$ cat src/rtl/branch_predictor_if.sv
// Fetch/resolve bundle between the pipeline and the branch predictor.
// Slave is the predictor; master is the fetch/resolve driver.
interface branch_predictor_if #(
    parameter int DEPTH = 4
);
    localparam int CW = $clog2(DEPTH) + 1;

    logic          fetch_valid;
    logic          fetch_is_branch;
    logic [15:0]   fetch_pc;
    logic          pred_taken;
    logic          q_full;
    logic [CW-1:0] q_count;
    logic          resolve_valid;
    logic          resolve_miss;
    logic          flush;
    logic [15:0]   miss_count;

    modport master (
        output fetch_valid, fetch_is_branch, fetch_pc,
        output resolve_valid, resolve_miss, flush,
        input  pred_taken, q_full, q_count, miss_count
    );

    modport slave (
        input  fetch_valid, fetch_is_branch, fetch_pc,
        input  resolve_valid, resolve_miss, flush,
        output pred_taken, q_full, q_count, miss_count
    );
endinterface

$ cat src/rtl/branch_predictor.sv
// 2-bit saturating-counter branch predictor with an in-order in-flight branch queue.
// Latency: prediction is combinational; a resolve updates its counter for the next cycle.
// Backpressure: q_full refuses new branches (dropped); flush empties the queue after the current resolve.
module branch_predictor #(
    parameter int IDX_BITS = 4,
    parameter int DEPTH    = 4
) (
    input  logic               clk,
    input  logic               rst_n,
    branch_predictor_if.slave  bp
);
    localparam int PW      = $clog2(DEPTH);
    localparam int CW      = PW + 1;
    localparam int ENTRIES = 1 << IDX_BITS;

    logic [1:0]          ctr    [ENTRIES];
    logic [IDX_BITS-1:0] q_idx  [DEPTH];
    logic                q_pred [DEPTH];

    logic [PW-1:0]       head;
    logic [PW-1:0]       tail;
    logic [CW-1:0]       count;
    logic [15:0]         misses;

    logic [IDX_BITS-1:0] fetch_idx;
    logic [IDX_BITS-1:0] head_idx;
    logic                pred;
    logic                full;
    logic                push;
    logic                pop;
    logic                actual;

    assign fetch_idx = bp.fetch_pc[IDX_BITS-1:0];
    assign pred      = ctr[fetch_idx][1];
    assign full      = (count == CW'(DEPTH));
    assign push      = bp.fetch_valid && bp.fetch_is_branch && !full && !bp.flush;
    assign pop       = bp.resolve_valid && (count != '0);
    assign head_idx  = q_idx[head];
    // The outcome is recovered from the prediction stored at fetch time.
    assign actual    = q_pred[head] ^ bp.resolve_miss;

    assign bp.pred_taken = pred;
    assign bp.q_full     = full;
    assign bp.q_count    = count;
    assign bp.miss_count = misses;

    always_ff @(posedge clk or negedge rst_n) begin
        if (!rst_n) begin
            for (int i = 0; i < ENTRIES; i++) begin
                ctr[i] <= 2'b01;
            end
        end else if (pop) begin
            if (actual) begin
                if (ctr[head_idx] != 2'b11) ctr[head_idx] <= ctr[head_idx] + 2'b01;
            end else begin
                if (ctr[head_idx] != 2'b00) ctr[head_idx] <= ctr[head_idx] - 2'b01;
            end
        end
    end

    always_ff @(posedge clk) begin
        if (push) begin
            q_idx[tail]  <= fetch_idx;
            q_pred[tail] <= pred;
        end
    end

    always_ff @(posedge clk or negedge rst_n) begin
        if (!rst_n) begin
            head  <= '0;
            tail  <= '0;
            count <= '0;
        end else if (bp.flush) begin
            // Push is already blocked by flush, so tail is stable; collapse onto it.
            head  <= tail;
            count <= '0;
        end else begin
            if (push) tail <= tail + PW'(1);
            if (pop)  head <= head + PW'(1);
            case ({push, pop})
                2'b10:   count <= count + CW'(1);
                2'b01:   count <= count - CW'(1);
                default: count <= count;
            endcase
        end
    end

    always_ff @(posedge clk or negedge rst_n) begin
        if (!rst_n) begin
            misses <= '0;
        end else if (pop && bp.resolve_miss && (misses != 16'hFFFF)) begin
            misses <= misses + 16'd1;
        end
    end
endmodule

$ cat src/flat_wrapper.sv
// flat-port wrapper written by rule: the top's interface ports become plain ports
module branch_predictor_flat 
#(
    parameter int IDX_BITS = 4,
    parameter int DEPTH    = 4
)
  (clk, rst_n, bp_fetch_valid, bp_fetch_is_branch, bp_fetch_pc, bp_resolve_valid, bp_resolve_miss, bp_flush, bp_pred_taken, bp_q_full, bp_q_count, bp_miss_count);
  branch_predictor_if #(.DEPTH(DEPTH)) bp_i ();
  input  logic clk;
  input  logic rst_n;
  input wire logic [$bits(bp_i.fetch_valid)-1:0] bp_fetch_valid;
  input wire logic [$bits(bp_i.fetch_is_branch)-1:0] bp_fetch_is_branch;
  input wire logic [$bits(bp_i.fetch_pc)-1:0] bp_fetch_pc;
  input wire logic [$bits(bp_i.resolve_valid)-1:0] bp_resolve_valid;
  input wire logic [$bits(bp_i.resolve_miss)-1:0] bp_resolve_miss;
  input wire logic [$bits(bp_i.flush)-1:0] bp_flush;
  output wire logic [$bits(bp_i.pred_taken)-1:0] bp_pred_taken;
  output wire logic [$bits(bp_i.q_full)-1:0] bp_q_full;
  output wire logic [$bits(bp_i.q_count)-1:0] bp_q_count;
  output wire logic [$bits(bp_i.miss_count)-1:0] bp_miss_count;
  assign bp_i.fetch_valid = bp_fetch_valid;
  assign bp_i.fetch_is_branch = bp_fetch_is_branch;
  assign bp_i.fetch_pc = bp_fetch_pc;
  assign bp_i.resolve_valid = bp_resolve_valid;
  assign bp_i.resolve_miss = bp_resolve_miss;
  assign bp_i.flush = bp_flush;
  assign bp_pred_taken = bp_i.pred_taken;
  assign bp_q_full = bp_i.q_full;
  assign bp_q_count = bp_i.q_count;
  assign bp_miss_count = bp_i.miss_count;
  branch_predictor #(.IDX_BITS(IDX_BITS), .DEPTH(DEPTH)) u_core (.clk(clk), .rst_n(rst_n), .bp(bp_i));
endmodule
$ cat config.mk
export PLATFORM = asap7
export DESIGN_NAME = branch_predictor_flat
export DESIGN_NICKNAME = d
export VERILOG_FILES = /design/src/rtl/branch_predictor_if.sv /design/src/rtl/branch_predictor.sv /design/src/flat_wrapper.sv
export SDC_FILE = /design/constraint.sdc
export NUM_CORES = 1
export LEC_CHECK = 0
export CAP_MARGIN = 20
export CORE_AREA = 1 1 16.3 16.5
export CORNER = WC
export CTS_CLUSTER_SIZE = 10
export DETAILED_ROUTE_END_ITERATION = 6
export DIE_AREA = 0 0 17.3 17.5
export DONT_BUFFER_PORTS = 1
export PLACE_DENSITY_LB_ADDON = 0.2
export RECOVER_POWER = 50
export SLEW_MARGIN = 20
export SYNTH_ARGS = -nofsm -noshare
export SYNTH_HDL_FRONTEND = slang
export SYNTH_SLANG_ARGS = --single-unit
$ cat constraint.sdc
# times in ps, capacitances in fF
create_clock -name clk -period 680 [get_ports clk]
set_clock_uncertainty 5 [all_clocks]
set_input_delay 102 -clock clk [delete_from_list [all_inputs] [get_ports clk]]
set_output_delay 102 -clock clk [all_outputs]
set_load 1 [all_outputs]
==> After elaboration in Yosys (flattened, before gate mapping) <==
Memories as Yosys holds them, arrays and structs flattened.
Cells that the tools add are included.
{ "totals": {"regBits": 55, "mem_bits_rw": 20, "memories": 2} }
{ "mem_list": {"columns": ["memory", "words", "width", "read_ports", "rd_ports_with_merged_regs", "wr", "line_no", "text"], "rows": [
  ["u_core.q_idx", 4, 4, 1, 0, 1, "branch_predictor.sv:17", "logic [IDX_BITS-1:0] q_idx [DEPTH];"],
  ["u_core.q_pred", 4, 1, 1, 0, 1, "branch_predictor.sv:18", "logic q_pred [DEPTH];"]
]} }
{ "classes": {"n_addsub": 7, "magnitude_cmp": 3, "n_eq_ne": 6, "n_mux": 19, "n_bitwise": 4, "n_reduce_logical": 16} }
{ "ops": {"columns": ["op", "n"], "rows": [
  ["32-bit 2-to-1 mux", 3],
  ["32-bit bitwise mux", 2],
  ["16-bit by 1-bit adder with 16-bit output (second input constant)", 1],
  ["2-bit binary-select mux with 4-bit select", 2],
  ["16-bit != test (second input constant)", 1],
  ["2-bit 2-to-1 mux", 7],
  ["5-bit greater-or-equal comparator (second input constant)", 2],
  ["4-bit NOT with 5-bit output", 2],
  ["2-bit demux with 4-bit select", 1],
  ["1-bit logical AND", 7],
  ["2-bit by 1-bit adder with 2-bit output (second input constant)", 3],
  ["3-bit one-hot mux with 2 select lines", 1],
  ["2-bit nonzero test", 3],
  ["3-bit nonzero test", 2],
  ["5-bit by 1-bit < comparator with 1-bit output (second input constant)", 1],
  ["2-bit != test (second input constant)", 2],
  ["3-bit by 1-bit adder with 3-bit output (second input constant)", 1],
  ["3-bit == test (second input constant)", 1],
  ["3-bit 2-to-1 mux", 1],
  ["3-bit AND reduction", 1],
  ["3-bit by 1-bit subtractor with 3-bit output (second input constant)", 1],
  ["2-bit by 1-bit == test with 1-bit output (second input constant)", 1],
  ["2-bit == test (second input constant)", 1],
  ["1-bit logical NOT", 2],
  ["other kinds (5)", 6]
]} }

==> Logic depth before layout (Yosys ltp) <==
Gate-level depths: netlist of run 1.
An unclocked memory read counts as a cell.
{ "depth": {"ltp_word": 9, "mapped_depth": 13, "ltp_nobuf": 9} }

==> Least setup slack after synthesis of run 1 <==
No wires, ideal clock.
{ "synth_timing": {"path_kind": "register -> register", "startpoint": "register u_core.head[0]", "endpoint": "register u_core.ctr[3] in the netlist's numbering", "setup_ps": 34.1, "arrival_ps": 608.5, "required_ps": 640.9, "slack_ps": 32.4, "path_stages_with_launch": 14, "path_buffers": 4, "synth_period_minus_slack_ps": 647.6, "cell_sequence": "DFFASRHQNx1 > INVx4 > BUFx12f > AOI211x1 > BUFx3 > OA21x2 > OA33x2 > AND2x2 > AND4x1 > AOI211x1 > BUFx6f > BUFx12f > AO31x2 > OA21x2"} }
{ "synth_between": {"elab_chain_cells": 9, "word_cells_on_any_way": 24} }
{ "synth_rtl": {"columns": ["item", "line_no", "text"], "rows": [
  ["from (decl)", "branch_predictor.sv:20", "logic [PW-1:0] head;"],
  ["from (signal assigned)", "branch_predictor.sv:75", "head <= tail;"],
  ["from (signal assigned)", "branch_predictor.sv:79", "if (pop) head <= head + PW'(1);"],
  ["memory 4 x 4 bit", null, null],
  ["4-bit NOT with 5-bit output (not written as such)", "branch_predictor.sv:54, branch_predictor.sv:56", null],
  ["2-bit binary-select mux with 4-bit select (tied with other cells)", "branch_predictor.sv:54, branch_predictor.sv:56", null],
  ["2-bit 2-to-1 mux (not written as such) or 1-bit logical AND (tied branches)", "branch_predictor.sv:54, branch_predictor.sv:56", null],
  ["2-bit 2-to-1 mux (not written as such)", "branch_predictor.sv:54, branch_predictor.sv:56", null],
  ["2-bit by 1-bit subtractor with 2-bit output (tied with other cells)", "branch_predictor.sv:56", "if (ctr[head_idx] != 2'b00) ctr[head_idx] <= ctr[head_idx] - 2'b01;"],
  ["32-bit bitwise mux, on equally long branches", "branch_predictor.sv:56, branch_predictor.sv:54", null],
  ["32-bit 2-to-1 mux, on equally long branches", "branch_predictor.sv:56, branch_predictor.sv:54", null],
  ["32-bit 2-to-1 mux", "branch_predictor.sv:53", "if (actual) begin"],
  ["to (signal, indexed assignment)", "branch_predictor.sv:50", "ctr[i] <= 2'b01;"],
  ["to (decl)", "branch_predictor.sv:16", "logic [1:0] ctr [ENTRIES];"]
]} }
Several ways; a longest one is shown, not always the timed one. The select of a mux whose other input is x is not followed.
A chain may end at the register's enable or synchronous reset.

==> Worst setup path after layout of run 1 <==
{ "layout_timing": {"startpoint": "register u_core.head[0]", "endpoint": "register u_core.ctr[15] in the netlist's numbering"} }
Same word-level chain as after synthesis.

==> results of run 1 <==
-- state kept, by name (all words and copies together) (netlist names) --
signal                count
u_core.q_idx             16
u_core.q_pred             4
u_core.tail               2
u_core.bp.q_count         3
u_core.ctr               32
u_core.bp.miss_count     16
u_core.head               2
-- cell type report --
class	instances	area (um^2)
clock inverters	4	0.292
fillers	1113	158
flip-flops and latches	75	26.7
clock buffers	12	1.53
repair inverters	1	0.0583
tie cells	55	2.41
inverters	54	2.43
well taps	114	3.32
multi-input cells	337	37.1
repair buffers	34	2.96
-- cells by family (layout without fill, tap and decap cells) --
logic type,Yosys count,after routing,synth area share
AND/OR/NAND/NOR,179,179,0.242
buffers and inverters,76,105,0.0713
XOR/XNOR,20,20,0.0469
other,1,55,0.000637
AO/OA/AOI/OAI,138,138,0.251
flip-flops,75,75,0.388
-- cell usage after synthesis (3+ instances only) --
cell                      n
AND2x2_ASAP7_75t_R       26
AND3x1_ASAP7_75t_R       43
AND4x1_ASAP7_75t_R       12
AO211x2_ASAP7_75t_R       8
AO21x1_ASAP7_75t_R       35
AO31x2_ASAP7_75t_R        9
AOI211x1_ASAP7_75t_R      7
AOI21x1_ASAP7_75t_R      17
BUFx12f_ASAP7_75t_R       3
BUFx2_ASAP7_75t_R        11
BUFx3_ASAP7_75t_R         4
DFFASRHQNx1_ASAP7_75t_R  55
DFFHQNx1_ASAP7_75t_R     20
INVx1_ASAP7_75t_R        52
NAND2x1_ASAP7_75t_R      33
NAND3x1_ASAP7_75t_R       8
NOR2x1_ASAP7_75t_R       26
OA211x2_ASAP7_75t_R      12
OA21x2_ASAP7_75t_R       37
OA22x2_ASAP7_75t_R        3
OAI21x1_ASAP7_75t_R       4
OR2x2_ASAP7_75t_R         5
OR3x1_ASAP7_75t_R        18
OR4x1_ASAP7_75t_R         4
OR5x1_ASAP7_75t_R         3
XNOR2x2_ASAP7_75t_R      18
-- metal layers --
layer | routed length [um] | part of all wire | global-route usage
M7 | 0 | 0 | 0
M6 | 0 | 0 | 0
M5 | 20 | 0.014 | 0.0109
M4 | 116 | 0.080 | 0.0253
M3 | 704 | 0.49 | 0.117
M2 | 606 | 0.42 | 0.134
-- worst max-delay path by stage --
| stage | start | end | slack (ps) | cells after the start |
|---|---|---|---|---|
| 2_1_floorplan | u_core.head[0] | u_core.ctr[3] | 32 | 13 |
| 3_3_place_gp | u_core.head[0] | u_core.ctr[23] | -9 | 11 |
| 3_5_place_dp | u_core.head[0] | u_core.ctr[31] | -8 | 11 |
| 4_1_cts | u_core.head[0] | u_core.ctr[17] | 5 | 12 |
| 5_1_grt | u_core.head[0] | u_core.ctr[15] | 0.1 | 13 |
| 6_report | u_core.head[0] | u_core.ctr[15] | 22 | 13 |
-- worst max-delay path, cell delays in order, from the launching register on --
cell and delay (ps):
DFFASRHQNx1_ASAP7_75t_R 98, BUFx6f_ASAP7_75t_R 39, BUFx3_ASAP7_75t_R 34, AND2x2_ASAP7_75t_R 35, AO211x2_ASAP7_75t_R 45, AO22x1_ASAP7_75t_R 53, OA33x2_ASAP7_75t_R 68, AND2x2_ASAP7_75t_R 36
NOR2x1_ASAP7_75t_R 19, AOI211x1_ASAP7_75t_R 36, BUFx6f_ASAP7_75t_R 39, BUFx5_ASAP7_75t_R 48, NAND3x1_ASAP7_75t_R 32, OA21x2_ASAP7_75t_R 39
-- per-stage QoR --
step / setup slack (ps) / cells / cell area (um^2) / TNS (ps)
global route: 0.115 / 686 / 76.7 / 0
floorplan: 32.4 / 543 / 71.0 / 0
CTS: 5.44 / 676 / 76.0 / 0
detailed placement: -7.96 / 654 / 73.5 / -53.4
global placement: -8.60 / 654 / 73.5 / -82.0
finish: 22.2 / 686 / 76.7 / 0
-- what timing repair did --
item / 4_1_cts / 5_1_grt
endpoints found under the hold margin: 58 / 10
endpoints found under the setup margin: 16 / 27
hold buffers: 3 / 5
setup buffers: 2 / 4
pin swaps: 1 / 0
cloned: 1 / 1
==> reports/qor.tcl, run 1 <==
set qor(flop_and_latch_count_out_of_synthesis) 75
set qor(postSynthCellCount) 489
set qor(slew_of_the_pin_with_the_lowest_slew_margin_ps) 424
set qor(rr_worst_depth) 13
set qor(report.final.hold_viol_count) 0
set qor(post-dp-hpwl_um) 1030
set qor(fin_nets) 590
set qor(cts_tree) {done}
set qor(vias_per_cell) 6.84
set qor(floorplan.io_pins) 44
set qor(cts_buffers) 9
set qor(numPortBuffers) 0
set qor(globalplace.congestion) 0.544
set qor(async_flop_share) 0.733
set qor(route.vias.total) 4689
set qor(worst_setup_hold_path_clk_slew_ps) 37
set qor(finalWirelength_um) 1450
set qor(setup_violation_total_in_the_final_timing_report) 0
set qor(fp.dieArea_um2) 303
set qor(via_count_of_the_first_global_routing_pass) 4237
set qor(worstPathMaxFanout) 10
set qor(synth_area_leaders) {DFFASRHQNx1_ASAP7_75t_R (30%), DFFHQNx1_ASAP7_75t_R (8.5%), OA21x2_ASAP7_75t_R (5.5%)}
set qor(worst_hold_start) {bp_fetch_pc[0]}
set qor(yosysSeqAreaShare) 0.388
set qor(drt_iter0_drc) 133
set qor(destination_of_the_worst_hold_path) {u_core.q_idx[2][0]}
set qor(synthDominantAreaCellType) {DFFASRHQNx1_ASAP7_75t_R}
set qor(core_occupancy_in_the_finished_layout) 0.327
set qor(min_period_ps) 658
set qor(crit_type) {flop to flop}
set qor(drc) 0
set qor(fraction_of_post_synthesis_cell_area_in_the_top_cell_type_by_area) 0.304
set qor(worst_hold_path_type) {input pin to flop}
set qor(startpoint_types) {flop}
set qor(worst_hold_slack_ps) 11.0
set qor(total_global_routing_track_utilization) 0.0588
set qor(cts.sinks) 75
set qor(worst_setup_end_kind) {flop}
set qor(layout-area-overhead-vs-synth_pct) 11.7
set qor(std_cell_rows) 57
set qor(n_antenna_cell) 0
set qor(initial_core_util) 0.293
set qor(yosys_warnings) 1
set qor(worstPathArrival_ps) 720
set qor(r2r_slack_ps) 22
set qor(core_area_um2) 234
set qor(r2r_start) {u_core.head[0]}
set qor(synthFlopType) {DFFASRHQNx1_ASAP7_75t_R}
set qor(fmax_mhz) 1520
set qor(period_share) 0.967
set qor(htreeDepth) 3
set qor(violations) {max-slew violations}
set qor(r2r-end) {u_core.ctr[15]}
set qor(grt_max_degree) 56
set qor(root_cell_of_the_clock_tree) {BUFx4_ASAP7_75t_R}
set qor(worstPathRequired_ps) 742
set qor(timing.slew.headroom) -0.325
set qor(wire_per_inst_um) 2.11
set qor(syn-mean-instance-area_um2) 0.140
set qor(drv_slew) 56
set qor(grt_pass1_wl_um) 2220
set qor(clk_path_buf_depth) 2
set qor(max-cap-violations) 0
set qor(final_antenna_net_count) 0
set qor(worst_skew_pair.late_latency_ps) 96
set qor(synth.lib_cells_used.distinct) 38
set qor(commonest_non_fill_non_tap_cells_in_the_layout) {DFFASRHQNx1_ASAP7_75t_R (55), TIEHIx1_ASAP7_75t_R (55), INVx1_ASAP7_75t_R (53), AND3x1_ASAP7_75t_R (43), OA21x2_ASAP7_75t_R (37)}
set qor(die_x_um) 17.3
set qor(grt_setup_unrepaired) {no}
set qor(floorplan.die.height_um) 17.5
set qor(outcome) {finished with violations}
set qor(final_layout_size_suffix_gt1_frac) 0.304
set qor(whs_path_depth) 1
set qor(grt.overflow.total) 0
set qor(detail_route.first_pass.iterations) 2
set qor(synth_area_um2) 68.7
Power of run 1 is left out: the tool's default activity adds up to more than one toggle a clock period on the data nets, which glitch-free logic cannot reach.
==> run 2, diff against run 1 <==
CORE_AREA = 2 2 17.3 17.5   (was 1 1 16.3 16.5)
DIE_AREA = 0 0 19.3 19.5   (was 0 0 17.3 17.5)
PLACE_DENSITY = 0.51   (was default)
PLACE_DENSITY_LB_ADDON = default   (was 0.2)
==> run 2 against run 1 <==
Compared with the run above: the flow still finishes with violations (max-slew violations); die area up 24%; largest cell class unchanged; count of clock-buffer cells in the layout down 2; setup slack worse by 6.7 ps; critical endpoint is now u_core.ctr[13]; critical path type unchanged; global-route usage down 1.1 points; critical path depth down 1; routed wire length up 1.9%; sequential share of layout area up 0.28 points.
==> reports/qor.tcl, run 2 (synthesis results as in run 1) <==
set qor(worst_setup_end_kind) {flop}
set qor(layout-area-overhead-vs-synth_pct) 10.8
set qor(cts.sinks) 75
set qor(timing.slew.headroom) -0.352
set qor(slew_of_the_pin_with_the_lowest_slew_margin_ps) 433
set qor(drv_slew) 56
set qor(floorplan.die.height_um) 19.5
set qor(setup_violation_total_in_the_final_timing_report) 0
set qor(n_antenna_cell) 0
set qor(cts_tree) {done}
set qor(detail_route.first_pass.iterations) 4
set qor(min_period_ps) 664
set qor(rr_worst_depth) 12
set qor(r2r_start) {u_core.head[0]}
set qor(multi_input_area_um2) 37.1
set qor(place_inst) 654
set qor(std_cell_rows) 56
set qor(worstPathArrival_ps) 726
set qor(final_cells) 679
set qor(startpoint_types) {flop}
set qor(layout_fillers) 1071
set qor(setup-tns-final_ps) 0
set qor(route.vias.total) 4684
set qor(worstPathRequired_ps) 742
set qor(globalplace.congestion) 0.537
set qor(fin_nets) 585
set qor(grt.overflow.total) 0
set qor(period_share) 0.977
set qor(top_register) {u_core.ctr}
set qor(drc) 0
set qor(floorplan.io_pins) 44
set qor(report.final.hold_viol_count) 0
set qor(worst_hold_slack_ps) 11.8
set qor(worst_hold_path_type) {input pin to flop}
set qor(final_layout_size_suffix_gt1_frac) 0.298
set qor(r2r_slack_ps) 16
set qor(crit_end) {u_core.ctr[13]}
set qor(grt_max_degree) 56
set qor(worstPathMaxFanout) 18
set qor(crit_type) {flop to flop}
set qor(r2r-end) {u_core.ctr[13]}
set qor(critical_path.startpoint) {u_core.head[0]}
set qor(violations) {max-slew violations}
set qor(outcome) {finished with violations}
set qor(wire_per_inst_um) 2.17
set qor(max-cap-violations) 0
set qor(largest_reg_flops) 32
set qor(clk_path_buf_depth) 2
set qor(cts_buffers) 9
set qor(root_cell_of_the_clock_tree) {BUFx4_ASAP7_75t_R}
set qor(final_antenna_net_count) 0
set qor(grt_pass1_wl_um) 2280
set qor(vias_per_cell) 6.90
set qor(initial_core_util) 0.298
set qor(core_area_um2) 230
set qor(numPortBuffers) 0
set qor(total_global_routing_track_utilization) 0.0474
set qor(post-dp-hpwl_um) 1060
set qor(commonest_non_fill_non_tap_cells_in_the_layout) {DFFASRHQNx1_ASAP7_75t_R (55), TIEHIx1_ASAP7_75t_R (55), INVx1_ASAP7_75t_R (53), AND3x1_ASAP7_75t_R (43), OA21x2_ASAP7_75t_R (37)}
set qor(finalWirelength_um) 1470
set qor(worst_skew_pair.late_latency_ps) 96
set qor(die_x_um) 19.3
set qor(worst_setup_hold_path_clk_slew_ps) 39
set qor(htreeDepth) 3
set qor(via_count_of_the_first_global_routing_pass) 4266
set qor(drt_iter0_drc) 115
set qor(ff_latch_area_um2) 26.7
set qor(grt_setup_unrepaired) {yes}
set qor(fp.dieArea_um2) 376
set qor(fmax_mhz) 1500
-- run 2: layout make-up --
class                      count  share of cell area
multi-input combinational    337               0.487
tie                           55              0.0316
clock inverter                 6             0.00613
inverter                      54              0.0320
clock buffer                  10              0.0178
sequential                    75               0.350
tap                          112              0.0429
timing repair buffer          30              0.0324
-- run 2: worst max-delay path: stages (launching register included) --
cell                     delay [ps]
DFFASRHQNx1_ASAP7_75t_R          91
BUFx3_ASAP7_75t_R                42
BUFx2_ASAP7_75t_R                45
AND2x2_ASAP7_75t_R               39
AO211x2_ASAP7_75t_R              42
AO22x1_ASAP7_75t_R               55
OA33x2_ASAP7_75t_R               70
AND2x2_ASAP7_75t_R               37
AND4x1_ASAP7_75t_R               27
AOI211x1_ASAP7_75t_R             37
BUFx5_ASAP7_75t_R                70
AO31x2_ASAP7_75t_R               42
OA21x2_ASAP7_75t_R               31
-- run 2: repair_timing --
| action | 4_1_cts | 5_1_grt |
|---|---|---|
| setup buffers | 1 | 0 |
| endpoints found under the setup margin | 5 | 16 |
| hold buffers | 2 | 6 |
| gates cloned | 0 | 0 |
| hold endpoints to repair | 56 | 20 |
-- run 2: per-stage QoR --
stage	worst slack [ps]	util	cell area, um^2
6_report	15.5	0.331	76.1
5_1_grt	-6.75	0.331	76.1
4_1_cts	15.4	0.329	75.8
3_5_place_dp	3.55	0.320	73.6
3_3_place_gp	9.38	0.320	73.6
2_1_floorplan	32.4	-	71.0
-- run 2: how the worst min path moves through the flow --
stage / from / endpoint / slack [ps] / cells after the start
floorplan: rst_n / u_core.ctr[0] / 54 / 0
global placement: rst_n / u_core.ctr[0] / 68 / 0
detailed placement: rst_n / u_core.ctr[0] / 68 / 0
CTS: bp_flush / u_core.head[0] / 0.3 / 1
global route: bp_fetch_pc[0] / u_core.q_idx[3][0] / 0.5 / 1
finish: bp_fetch_pc[0] / u_core.q_idx[3][0] / 12 / 1
-- run 2: layer usage --
layer	vias up	track usage	wire, um	part of all wire
M1	1783	-	-	-
M2	2663	0.108	588	0.40
M3	213	0.0875	695	0.47
M4	25	0.0217	152	0.10
M5	0	0.0157	37	0.025
M6	0	0	0	0
M7	-	0	0	0
Power of run 2 is left out for the same reason.
==> run 3, diff against run 2 <==
CORE_AREA = 1 1 16.3 16.5   (was 2 2 17.3 17.5)
DIE_AREA = 0 0 17.3 17.5   (was 0 0 19.3 19.5)
PLACE_DENSITY = default   (was 0.51)
==> run 3 against run 2 <==
Compared with the run above: worst hold slack worse by 4.7 ps; non-clock buffer count down 9; the flow still finishes with violations (max-slew violations); first-iteration DRC count is 26% lower; critical endpoint unchanged; critical path type unchanged; highest routed layer unchanged; die area fell by 20%; maximum frequency grew 1.6%.
==> reports/qor.tcl, run 3 (synthesis results as in run 1) <==
set qor(detail_route.first_pass.iterations) 4
set qor(slew_of_the_pin_with_the_lowest_slew_margin_ps) 421
set qor(core_occupancy_in_the_finished_layout) 0.325
set qor(wire_per_inst_um) 2.11
set qor(initial_core_util) 0.293
set qor(destination_of_the_worst_hold_path) {u_core.q_idx[1][1]}
set qor(r2r-end) {u_core.ctr[13]}
set qor(r2r_slack_ps) 26
set qor(route.vias.total) 4618
set qor(floorplan.die.height_um) 17.5
set qor(post-dp-hpwl_um) 1010
set qor(grt_pass1_wl_um) 2220
set qor(worstPathMaxFanout) 13
set qor(worst_setup_hold_path_clk_slew_ps) 39
set qor(drc) 0
set qor(worst_hold_path_type) {input pin to flop}
set qor(layout_fillers) 1068
set qor(worstPathRequired_ps) 745
set qor(ff_latch_area_um2) 26.7
set qor(rr_worst_depth) 12
set qor(crit_type) {flop to flop}
set qor(finalWirelength_um) 1420
set qor(htreeDepth) 3
set qor(worst_hold_start) {bp_fetch_pc[1]}
set qor(grt_setup_unrepaired) {no}
set qor(cts.sinks) 75
set qor(total_global_routing_track_utilization) 0.0577
set qor(m3_wirelength_um) 711
set qor(worst_skew_pair.late_latency_ps) 97
set qor(multi_input_area_um2) 37.1
set qor(whs_path_depth) 1
set qor(clk_path_buf_depth) 2
set qor(setup-tns-final_ps) 0
set qor(outcome) {finished with violations}
set qor(fmax_mhz) 1530
set qor(numPortBuffers) 0
set qor(max-cap-violations) 0
set qor(worstPathArrival_ps) 719
set qor(fin_nets) 576
set qor(core_area_um2) 234
set qor(violations) {max-slew violations}
set qor(worst_slack_ps) 25.9
set qor(period_share) 0.962
set qor(drv_slew) 56
set qor(cts_buffers) 9
set qor(grt_max_degree) 56
set qor(worst_setup_end_kind) {flop}
set qor(n_antenna_cell) 0
set qor(placement.setup.worst_slack_ps) -9.54
set qor(timing.slew.headroom) -0.317
set qor(vias_per_cell) 6.87
set qor(root_cell_of_the_clock_tree) {BUFx4_ASAP7_75t_R}
set qor(layout-area-overhead-vs-synth_pct) 10.8
set qor(final_layout_size_suffix_gt1_frac) 0.289
set qor(largest_reg_flops) 32
set qor(wl_m2_um) 551
set qor(drt_iter0_drc) 85
set qor(grt.overflow.total) 0
set qor(startpoint_types) {flop}
set qor(setup_violation_total_in_the_final_timing_report) 0
set qor(floorplan.io_pins) 44
set qor(min_period_ps) 654
set qor(die_x_um) 17.3
set qor(top_register) {u_core.ctr}
set qor(final_antenna_net_count) 0
set qor(std_cell_rows) 57
set qor(cts_tree) {done}
set qor(commonest_non_fill_non_tap_cells_in_the_layout) {DFFASRHQNx1_ASAP7_75t_R (55), TIEHIx1_ASAP7_75t_R (55), INVx1_ASAP7_75t_R (52), AND3x1_ASAP7_75t_R (43), OA21x2_ASAP7_75t_R (37)}
set qor(wl_m4_um) 136
set qor(globalplace.congestion) 0.550
set qor(report.final.hold_viol_count) 0
set qor(fp.dieArea_um2) 303
set qor(r2r_start) {u_core.head[1]}
set qor(via_count_of_the_first_global_routing_pass) 4381
-- run 3: cell type report --
cell class                 count  share of cell area
clock buffer                  11              0.0174
clock inverter                 5             0.00939
inverter                      54              0.0320
multi-input combinational    337               0.487
sequential                    75               0.351
tap                          114              0.0437
tie                           55              0.0316
timing repair buffer          21              0.0285
-- run 3: what timing repair did --
item,CTS,global route
hold endpoints to repair,55,9
setup buffers,1,1
hold buffers,1,3
endpoints found under the setup margin,16,24
gates cloned,2,0
pin swaps,1,0
-- run 3: stage by stage --
| step | hold slack (ps) | instance area, um^2 | instances |
|---|---|---|---|
| final | 7.11 | 76.1 | 672 |
| after global routing | 0.124 | 76.1 | 672 |
| after CTS | 0.675 | 75.8 | 668 |
| after detailed placement | 67.4 | 73.0 | 648 |
| after global placement | 67.7 | 73.0 | 648 |
| after floorplan | 54.2 | 71.0 | 543 |
-- run 3: worst max-delay path, cell delays in order, from the launching register on --
cell and delay (ps):
DFFASRHQNx1_ASAP7_75t_R 125, BUFx2_ASAP7_75t_R 64, AOI211x1_ASAP7_75t_R 27, BUFx3_ASAP7_75t_R 52, OA21x2_ASAP7_75t_R 42, OR3x1_ASAP7_75t_R 27, AND4x1_ASAP7_75t_R 56, AND4x1_ASAP7_75t_R 52
AOI211x1_ASAP7_75t_R 21, BUFx6f_ASAP7_75t_R 38, BUFx4_ASAP7_75t_R 49, NAND3x1_ASAP7_75t_R 29, OA21x2_ASAP7_75t_R 39
-- run 3: worst max-delay path by stage --
stage	startpoint	endpoint	slack (ps)	depth (start not counted)
after floorplan	u_core.head[0]	u_core.ctr[3]	32	13
after global placement	u_core.head[0]	u_core.ctr[11]	0.2	11
after detailed placement	u_core.head[0]	u_core.ctr[3]	-10	11
after CTS	u_core.head[0]	u_core.ctr[13]	1	12
after global routing	u_core.head[1]	u_core.ctr[19]	5	12
final	u_core.head[1]	u_core.ctr[13]	26	12
-- run 3: metal layers --
layer,global-route usage,share of wire
M2,0.126,0.39
M3,0.118,0.50
M4,0.0267,0.096
M5,0.0101,0.011
M6,0,0
M7,0,0
Power of run 3 is left out for the same reason.
